File: config.mk
export PLATFORM = ihp-sg13g2
export DESIGN_NAME = msg_assembler
export DESIGN_NICKNAME = d
export VERILOG_FILES = /design/src/rtl/msg_pkg.sv /design/src/rtl/msg_queue.sv /design/src/rtl/msg_assembler.sv
export SDC_FILE = /design/constraint.sdc
export NUM_CORES = 2
export LEC_CHECK = 0
export ABC_CLOCK_PERIOD_IN_PS = 7500
export BUFFER_PORTS_ARGS = -buffer_cell sg13g2_buf_2
export CAP_MARGIN = 30
export CORE_MARGIN = 20
export CORE_UTILIZATION = 32
export CTS_CLUSTER_SIZE = 5
export DETAILED_ROUTE_END_ITERATION = 7
export PLACE_DENSITY = 0.47
export SLEW_MARGIN = 20
export SYNTH_ARGS = -nofsm -noshare
export SYNTH_HDL_FRONTEND = slang
export SYNTH_HIERARCHICAL = 1
export SYNTH_SLANG_ARGS = --single-unit
File: constraint.sdc
create_clock -name clk -period 7.5 [get_ports clk]
set_clock_uncertainty 0.1 [all_clocks]
set_input_delay 1.5 -clock clk [delete_from_list [all_inputs] [get_ports clk]]
set_output_delay 1.5 -clock clk [all_outputs]
set_load 0.01 [all_outputs]
File: src/rtl/msg_pkg.sv
// Shared types for the message assembler: error codes, assembler states, length width.
package msg_pkg;

  localparam int unsigned LEN_W = 16;

  typedef enum logic [1:0] {
    ERR_NONE = 2'd0,
    ERR_USER = 2'd1,
    ERR_OVF  = 2'd2,
    ERR_KEEP = 2'd3
  } err_code_e;

  typedef enum logic {
    ACCUM   = 1'b0,
    DISCARD = 1'b1
  } asm_state_e;

endpackage

File: src/rtl/msg_queue.sv
// Completed-message FIFO; slot 0 is the head and doubles as the output register.
module msg_queue #(
  parameter int unsigned WIDTH = 8,
  parameter int unsigned DEPTH = 2
) (
  input  logic             clk,
  input  logic             rst_n,
  input  logic             in_valid,
  input  logic [WIDTH-1:0] in_data,
  output logic             in_ready,
  output logic             out_valid,
  output logic [WIDTH-1:0] out_data,
  input  logic             out_ready
);

  localparam int unsigned CNT_W = $clog2(DEPTH + 1);

  logic [DEPTH*WIDTH-1:0] mem_q, mem_n;
  logic [CNT_W-1:0]       cnt_q, cnt_n, cnt_pop;
  logic                   pop, push;

  // Pop shifts every slot toward the head; a push lands in the first free slot after that.
  always_comb begin
    pop     = out_valid && out_ready;
    cnt_pop = cnt_q - CNT_W'(pop);
    push    = in_valid && (cnt_pop != CNT_W'(DEPTH));
    mem_n   = pop ? (mem_q >> WIDTH) : mem_q;
    for (int i = 0; i < DEPTH; i++) begin
      if (push && (cnt_pop == CNT_W'(i))) mem_n[i*WIDTH +: WIDTH] = in_data;
    end
    cnt_n = cnt_pop + CNT_W'(push);
  end

  always_ff @(posedge clk or negedge rst_n) begin
    if (!rst_n) begin
      mem_q     <= '0;
      cnt_q     <= '0;
      out_valid <= 1'b0;
      in_ready  <= 1'b0;
    end else begin
      mem_q     <= mem_n;
      cnt_q     <= cnt_n;
      out_valid <= (cnt_n != '0);
      in_ready  <= (cnt_n != CNT_W'(DEPTH));
    end
  end

  assign out_data = mem_q[WIDTH-1:0];

endmodule

File: src/rtl/msg_assembler.sv
// Assembles AXI-ST beats into whole messages with length/error tagging and queues them.
// Optional MSG_ASSEMBLER_STATS_EN adds pop counters stat_msgs/stat_errs.
module msg_assembler
  import msg_pkg::*;
#(
  parameter int unsigned DATA_BYTES    = 8,
  parameter int unsigned MAX_MSG_BYTES = 32,
  parameter int unsigned OUT_DEPTH     = 2
) (
  input  logic                       clk,
  input  logic                       rst,
  input  logic                       s_tvalid,
  output logic                       s_tready,
  input  logic [8*DATA_BYTES-1:0]    s_tdata,
  input  logic [DATA_BYTES-1:0]      s_tkeep,
  input  logic                       s_tlast,
  input  logic                       s_tuser,
  output logic                       msg_valid,
  input  logic                       msg_ready,
  output logic [LEN_W-1:0]           msg_length,
  output logic [8*MAX_MSG_BYTES-1:0] msg_data,
  output logic                       msg_error,
  output logic [1:0]                 msg_err_code
`ifdef MSG_ASSEMBLER_STATS_EN
  ,
  output logic [31:0]                stat_msgs,
  output logic [31:0]                stat_errs
`endif
);

  localparam int unsigned MW = 8 * MAX_MSG_BYTES;
  localparam int unsigned QW = LEN_W + MW + 3;
  localparam int unsigned CW = LEN_W + 1;
  localparam logic [CW-1:0] MAX_C = CW'(MAX_MSG_BYTES);

  asm_state_e            state_q, state_n;
  logic [MW-1:0]         asm_q, asm_wr, asm_n;
  logic [LEN_W-1:0]      cnt_q, cnt_n, len_sat;
  logic                  ovf_q, ovf_n, kerr_q, kerr_n, ovf_b, kerr_b;
  logic                  beat, push, keep_bad, beat_ovf;
  logic [CW-1:0]         kept, sum, off;
  logic [DATA_BYTES-1:0] keep_inc;
  err_code_e             code;
  logic [QW-1:0]         push_data, head;
  logic                  q_ready, q_valid;

  // Beat classification, byte compaction into the buffer, and the payload a tlast would push.
  always_comb begin
    beat = s_tvalid && s_tready;
    kept = '0;
    for (int j = 0; j < DATA_BYTES; j++) kept = kept + CW'(s_tkeep[j]);
    keep_inc = s_tkeep + DATA_BYTES'(1);
    keep_bad = ((keep_inc & s_tkeep) != '0) ||
               (!s_tlast && !(&s_tkeep)) ||
               (s_tlast && (s_tkeep == '0));
    sum      = CW'(cnt_q) + kept;
    beat_ovf = (sum > MAX_C);
    len_sat  = sum[CW-1] ? '1 : sum[LEN_W-1:0];
    ovf_b    = ovf_q || beat_ovf;
    kerr_b   = kerr_q || keep_bad;

    code = ERR_NONE;
    if (ovf_b)        code = ERR_OVF;
    else if (kerr_b)  code = ERR_KEEP;
    else if (s_tuser) code = ERR_USER;

    asm_wr = asm_q;
    off    = CW'(cnt_q);
    if (beat && (state_q == ACCUM)) begin
      for (int j = 0; j < DATA_BYTES; j++) begin
        if (s_tkeep[j]) begin
          for (int k = 0; k < MAX_MSG_BYTES; k++) begin
            if (off == CW'(k)) asm_wr[k*8 +: 8] = s_tdata[j*8 +: 8];
          end
          off = off + CW'(1);
        end
      end
    end
    push_data = {len_sat, asm_wr, (code != ERR_NONE), code};
  end

  // Message framing: a tlast pushes and restarts at offset 0; an oversize non-last beat discards.
  always_comb begin
    state_n = state_q;
    cnt_n   = cnt_q;
    ovf_n   = ovf_q;
    kerr_n  = kerr_q;
    asm_n   = asm_wr;
    push    = 1'b0;
    if (beat) begin
      if (s_tlast) begin
        push    = 1'b1;
        state_n = ACCUM;
        cnt_n   = '0;
        ovf_n   = 1'b0;
        kerr_n  = 1'b0;
        asm_n   = '0;
      end else begin
        cnt_n  = len_sat;
        ovf_n  = ovf_b;
        kerr_n = kerr_b;
        if ((state_q == ACCUM) && beat_ovf) state_n = DISCARD;
      end
    end
  end

  always_ff @(posedge clk or negedge rst) begin
    if (!rst) begin
      state_q <= ACCUM;
      asm_q   <= '0;
      cnt_q   <= '0;
      ovf_q   <= 1'b0;
      kerr_q  <= 1'b0;
    end else begin
      state_q <= state_n;
      asm_q   <= asm_n;
      cnt_q   <= cnt_n;
      ovf_q   <= ovf_n;
      kerr_q  <= kerr_n;
    end
  end

  msg_queue #(
    .WIDTH (QW),
    .DEPTH (OUT_DEPTH)
  ) u_queue (
    .clk       (clk),
    .rst_n     (rst),
    .in_valid  (push),
    .in_data   (push_data),
    .in_ready  (q_ready),
    .out_valid (q_valid),
    .out_data  (head),
    .out_ready (msg_ready)
  );

  assign s_tready     = q_ready;
  assign msg_valid    = q_valid;
  assign msg_length   = head[QW-1 -: LEN_W];
  assign msg_data     = head[MW+2:3];
  assign msg_error    = head[2];
  assign msg_err_code = head[1:0];

`ifdef MSG_ASSEMBLER_STATS_EN
  // Counted at the consumer side so only delivered messages are reflected.
  always_ff @(posedge clk or negedge rst) begin
    if (!rst) begin
      stat_msgs <= '0;
      stat_errs <= '0;
    end else if (msg_valid && msg_ready) begin
      stat_msgs <= stat_msgs + 32'd1;
      if (msg_error) stat_errs <= stat_errs + 32'd1;
    end
  end
`endif

endmodule

# [Word-level counts from Yosys, hierarchy flattened]
# Index checks and enable logic that the tools add are counted.
[word_totals] inputBits=78 ff_bits=829 wordCells=611
[classes] reduce_logical=33 n_eq_ne=251 muxes=296 order_cmp=1 add_sub_neg=18 bitwise_logic=2
[ops] operator="256-bit 2-to-1 mux" n=12
[ops] operator="8-bit 2-to-1 mux" n=256
[ops] operator="17-bit by 5-bit equality test with 1-bit output (second input constant)" n=112
[ops] operator="17-bit by 4-bit equality test with 1-bit output (second input constant)" n=56
[ops] operator="275-bit 2-to-1 mux" n=2
[ops] operator="550-bit 2-to-1 mux" n=1
[ops] operator="17-bit by 3-bit equality test with 1-bit output (second input constant)" n=28
[ops] operator="16-bit by 5-bit equality test with 1-bit output (second input constant)" n=16
[ops] operator="17-bit by 2-bit equality test with 1-bit output (second input constant)" n=14
[ops] operator="17-bit 2-to-1 mux" n=14
[ops] operator="16-bit by 4-bit equality test with 1-bit output (second input constant)" n=8
[ops] operator="17-bit by 1-bit equality test with 1-bit output (second input constant)" n=7
[ops] operator="17-bit logical NOT" n=7
[ops] operator="17-bit by 1-bit adder with 17-bit output (second input constant)" n=6
[ops] operator="16-bit by 3-bit equality test with 1-bit output (second input constant)" n=4
[ops] operator="16-bit by 2-bit equality test with 1-bit output (second input constant)" n=2
[ops] operator="16-bit 2-to-1 mux" n=2
[ops] operator="16-bit by 1-bit adder with 17-bit output (second input constant)" n=1
[ops] operator="16-bit by 8-bit adder with 17-bit output" n=1
[ops] operator="17-bit by 6-bit greater-than comparator with 1-bit output (second input constant)" n=1
[ops] operator="16-bit by 1-bit equality test with 1-bit output (second input constant)" n=1
[ops] operator="16-bit logical NOT" n=1
[ops] operator="2-bit nonzero test" n=5
[ops] operator="1-bit logical AND" n=9
[ops] operator="23 further kinds" n=35

# [Logic depth before layout (Yosys ltp)]
[depth] ltp_word=27 ltp_mapped=31 depth_no_buf=18

# [By module]
# The synthesis kept the hierarchy.
[modules_own_cells] module="msg_assembler" area_each_um2=77934.8 cells_per_inst=5921 n_inst=1
[modules_own_cells] module="msg_queue" area_each_um2=47123.5 cells_per_inst=2355 n_inst=1

# [Worst setup path before layout]
# No wires, ideal clock.
[synth_path] path_kind="input port to flip-flop" from="input s_tkeep[1]" to="register u_queue.mem_q[454]" setup_time_ps=127 path_slack_ps=2577 stages=28 required_ps=7273 arrival_time_ps=4696 cell_sequence="buf_8 -> buf_16 -> nor2_1 -> buf_2 -> nor4_2 -> xnor2_1 -> buf_8 -> nand2_1 -> mux2_1 -> buf_4 -> or4_1 -> buf_4 -> nor4_2 -> and4_1 -> buf_2 -> mux2_2 -> a21o_1 -> buf_2 -> buf_8 -> buf_8 -> or4_1 -> buf_1 -> mux2_1 -> mux2_1 -> mux2_1 -> o21ai_1 -> inv_1 -> o21ai_1"
[synth_via] elab_chain_cells=22
[synth_lines] element="start: declaration" line_no="msg_assembler.sv:15" rtl="input logic [DATA_BYTES-1:0] s_tkeep,"
[synth_lines] element="17-bit 2-to-1 mux" line_no="msg_assembler.sv:71" rtl="if (s_tkeep[j]) begin"
[synth_lines] element="17-bit 2-to-1 mux" line_no="msg_assembler.sv:69" rtl="if (beat && (state_q == ACCUM)) begin"
[synth_lines] element="17-bit by 1-bit adder with 17-bit output" line_no="msg_assembler.sv:75" rtl="off = off + CW'(1);"
[synth_lines] element="17-bit 2-to-1 mux" line_no="msg_assembler.sv:71"
[synth_lines] element="17-bit 2-to-1 mux" line_no="msg_assembler.sv:69"
[synth_lines] element="17-bit by 1-bit adder with 17-bit output" line_no="msg_assembler.sv:75"
[synth_lines] element="17-bit 2-to-1 mux" line_no="msg_assembler.sv:71"
[synth_lines] element="17-bit 2-to-1 mux" line_no="msg_assembler.sv:69"
[synth_lines] element="[... 7 more ...]"
[synth_lines] element="17-bit 2-to-1 mux" line_no="msg_assembler.sv:71"
[synth_lines] element="17-bit 2-to-1 mux" line_no="msg_assembler.sv:69"
[synth_lines] element="17-bit by 5-bit equality test with 1-bit output" line_no="msg_assembler.sv:73" rtl="if (off == CW'(k)) asm_wr[k*8 +: 8] = s_tdata[j*8 +: 8];"
[synth_lines] element="8-bit 2-to-1 mux" line_no="msg_assembler.sv:73"
[synth_lines] element="256-bit 2-to-1 mux *" line_no="msg_assembler.sv:71"
[synth_lines] element="256-bit 2-to-1 mux *" line_no="msg_assembler.sv:69"
[synth_lines] element="via asm_wr[176]" line_no="msg_assembler.sv:37" rtl="logic [MW-1:0] asm_q, asm_wr, asm_n;"
[synth_lines] element="275-bit 2-to-1 mux *" line_no="msg_queue.sv:29" rtl="if (push && (cnt_pop == CNT_W'(i))) mem_n[i*WIDTH +: WIDTH] = in_data;"
[synth_lines] element="end signal: assignment" line_no="msg_queue.sv:41" rtl="mem_q <= mem_n;"
[synth_lines] element="end: declaration" line_no="msg_queue.sv:18" rtl="logic [DEPTH*WIDTH-1:0] mem_q, mem_n;"
# The timed path passes the listed nets; every way through them passes the cells marked *. The select of a mux whose other input is x is not followed.
# A chain may end at the register's enable or synchronous reset.

# [Final worst setup path]
[layout_path] from="input s_tkeep[1]" to="register u_queue.mem_q[479]"
# The elaborated chain is that of the path after synthesis.

==> flow_summary.yaml <==
outcome:
  run_status: "finished with violations"
  violations: "fanout limit"
sta:
  slew_headroom_pct: 52.4
  worstMarginPinSlew_ns: 1.19
  setup_violations: 0
  period_needed_ns: 6.82
  rsz0062_at_grt: "no"
  fin_setup_tns_ns: 0
  holdWs_ns: 0.178
  fin_ws_ns: 0.681
  fmax_mhz: 147
  drv_fanout: 1
  hold_viol: 0
  slew_viol_final: 0
  post-route-period-util_pct: 90.9
setup_path:
  crit-reg2reg-capture: "u_queue/mem_q[479]$_DFFE_PN0P_"
  path_max_fanout: 8
  crit_path_end_kind: "flip-flop"
  crit_arrival_ns: 7.03
  rr_startpoint: "cnt_q[1]$_DFFE_PN0P_"
  setup.worst_path.class: "input pin to flip-flop"
  r2r_slack_ns: 1.72
  required_ns: 7.71
  crit_start: "s_tkeep[1]"
  reg2reg_depth: 22
  start_kind: "input pin"
run:
  maxCapViolCount: 0
routing:
  avgRoutedWirePerCell_microns: 50.2
  firstDrtPassIters: 5
  ant_nets: 0
  drt-initial-drc-count: 5142
  wl_microns: 429000
  viasPerCell: 7.43
  dr_total_vias: 63400
  drcViolationCount: 0
worst_hold_path:
  worstHoldPathCells: 2
  hold_start: "u_queue/mem_q[466]$_DFFE_PN0P_"
  worstHoldEndpoint: "u_queue/mem_q[466]$_DFFE_PN0P_"
  min_path_type: "flip-flop to flip-flop"
logic_synthesis:
  synthFlopType: "dfrbpq_1"
  synth.distinct_cells: 39
  synth.net_count: 8354
  yosys_warnings: 4
  synth.cell_area_sq_um: 125000
  synth_top_area_share_pct: 32.5
  ys_top_cells_by_area: "dfrbpq_1 32%, mux2_1 31%, o21ai_1 7.8%, nand2_1 6.4%, buf_1 5.5%"
  avgSynthCellArea_sq_um: 15.1
  synthCells: 8276
  yosysMostFrequentCell: "mux2_1"
  ys_ff_latch: 829
  synth_largest_area_cell: "dfrbpq_1"
  ys_seq_area_share_pct: 32.5
  synth_commonest_cells: "2,121 x mux2_1, 1,102 x nand2_1, 1,074 x o21ai_1, 941 x buf_1, 829 x dfrbpq_1"
placement:
  place_inst: 8311
  dp_slack_ns: 0.480
  post-dp-hpwl_microns: 343000
  gp_congestion: 0.597
  port_buffers: 354
grt:
  grt_pass1_wl_microns: 585000
  antenna_found_initial: 6
  grt.total_usage_pct: 12.0
  grt_max_degree: 17
  grt_overflow_total: 0
  grt_pass1_vias: 62300
die:
  ioPinCount: 355
  die_height_microns: 665
  fp-row-count: 164
  nWellTaps: 0
  initial_core_util_pct: 32.3
  die_area_sq_um: 442000
  die_w_microns: 665
  coreArea_sq_um: 387000
finish:
  multi_input_area_sq_um: 70800
  stdcell_count: 8533
  fin_nets: 8606
  synthToLayoutAreaGrowth_pct: 7.00
  diodes: 0
  drive_gt1_share_pct: 7.38
  nFillCells: 25100
  regArea_sq_um: 40600
clock_tree:
  clk_latency_ns: 0.46
  cts_hold_buf: 0
  cts.sinks: 829
  cts_resized: 0
  cts_buffers: 215
  clockBufferDepth: 4
  htree_levels: 5
  cts_tree: "done"
  path_clk_slew_ns: 0.02
  cts_setup_buffers: 0
  cts-root-buf: "buf_16"
power:
  power-per-cell-area_nw_per_um2: 162
  ir_drop_mv: 6.94
  p_leak_nw: 16600
worst max path at each step:
stage	to	depth (start not counted)
finish	u_queue/mem_q[479]$_DFFE_PN0P_	21
floorplan	u_queue/mem_q[454]$_DFFE_PN0P_	28
CTS	u_queue/mem_q[479]$_DFFE_PN0P_	21
global route	u_queue/mem_q[482]$_DFFE_PN0P_	21
detailed placement	u_queue/mem_q[479]$_DFFE_PN0P_	21
global placement	u_queue/mem_q[479]$_DFFE_PN0P_	21
placed cells by master, fill, tap and decap left out, types with 56 or more instances in the layout:
master,count
nand3_1,207
nand2_1,1102
mux2_1,2121
a21o_1,62
dfrbpq_1,829
buf_2,367
buf_16,221
buf_1,974
inv_1,354
nor3_1,81
xnor2_1,56
nor2b_1,60
and2_1,100
a21oi_1,224
o21ai_1,1074
nor2_1,260
or2_1,125
power breakdown:
group	internal [mW]	switching, mW
clock	4.27	1.78
combinational	3.45	4.64
sequential	7.10	0.426
total	14.8	6.84
layout make-up:
class                           instances  share of cell area (%)
Clock buffer                          221                    7.49
Clock inverter                          1                 0.00407
Inverter                              355                    1.45
Multi-Input combinational cell       5783                    52.9
Sequential cell                       829                    30.3
Timing Repair Buffer                 1344                    7.81
stage by stage:
step | instance area (sq um) | power, mW | util, %
3_3_place_gp | 124000 | 15.5 | 31.9
4_1_cts | 134000 | 21.6 | 34.5
3_5_place_dp | 124000 | 15.5 | 32.0
2_1_floorplan | 125000 | 13.1 | -
5_1_grt | 134000 | 22.6 | 34.5
6_report | 134000 | 21.7 | 34.5
logic make-up after synthesis:
family / share of synthesized area [%]
compound gates: 10.5
xor+xnor: 0.929
buf+inv: 10.9
flops: 32.5
mux: 30.8
simple gates: 14.4
registers in the layout (all words and copies together) (netlist names):
name	count
u_queue/mem_q	550
asm_q	256
cnt_q	16
u_queue/cnt_q	2
kerr_q	1
ovf_q	1
state_q	1
u_queue/in_ready	1
u_queue/out_valid	1
per-layer routing:
metal   track usage [%]  wire [microns]
Metal4             1.56           35700
Metal5            0.101            1960
Metal3             19.5          191000
Metal2             27.9          200000
critical path, cell delays in order:
cell     delay (ns)
buf_2          0.12
buf_2          0.15
buf_1          0.18
o21ai_1        0.16
a21oi_1        0.31
xnor2_1        0.40
xnor2_1        0.44
xnor2_1        0.46
nand2_1        0.43
nor2_1         0.26
xnor2_1        0.12
nor3_1         0.11
nand4_1        0.17
nor4_2         0.28
a21o_2         0.24
buf_1          0.14
nand4_1        0.85
mux2_1         0.32
o21ai_1        0.21
inv_1          0.07
o21ai_1        0.09
No activity file was read; power rests on OpenSTA's default activity.
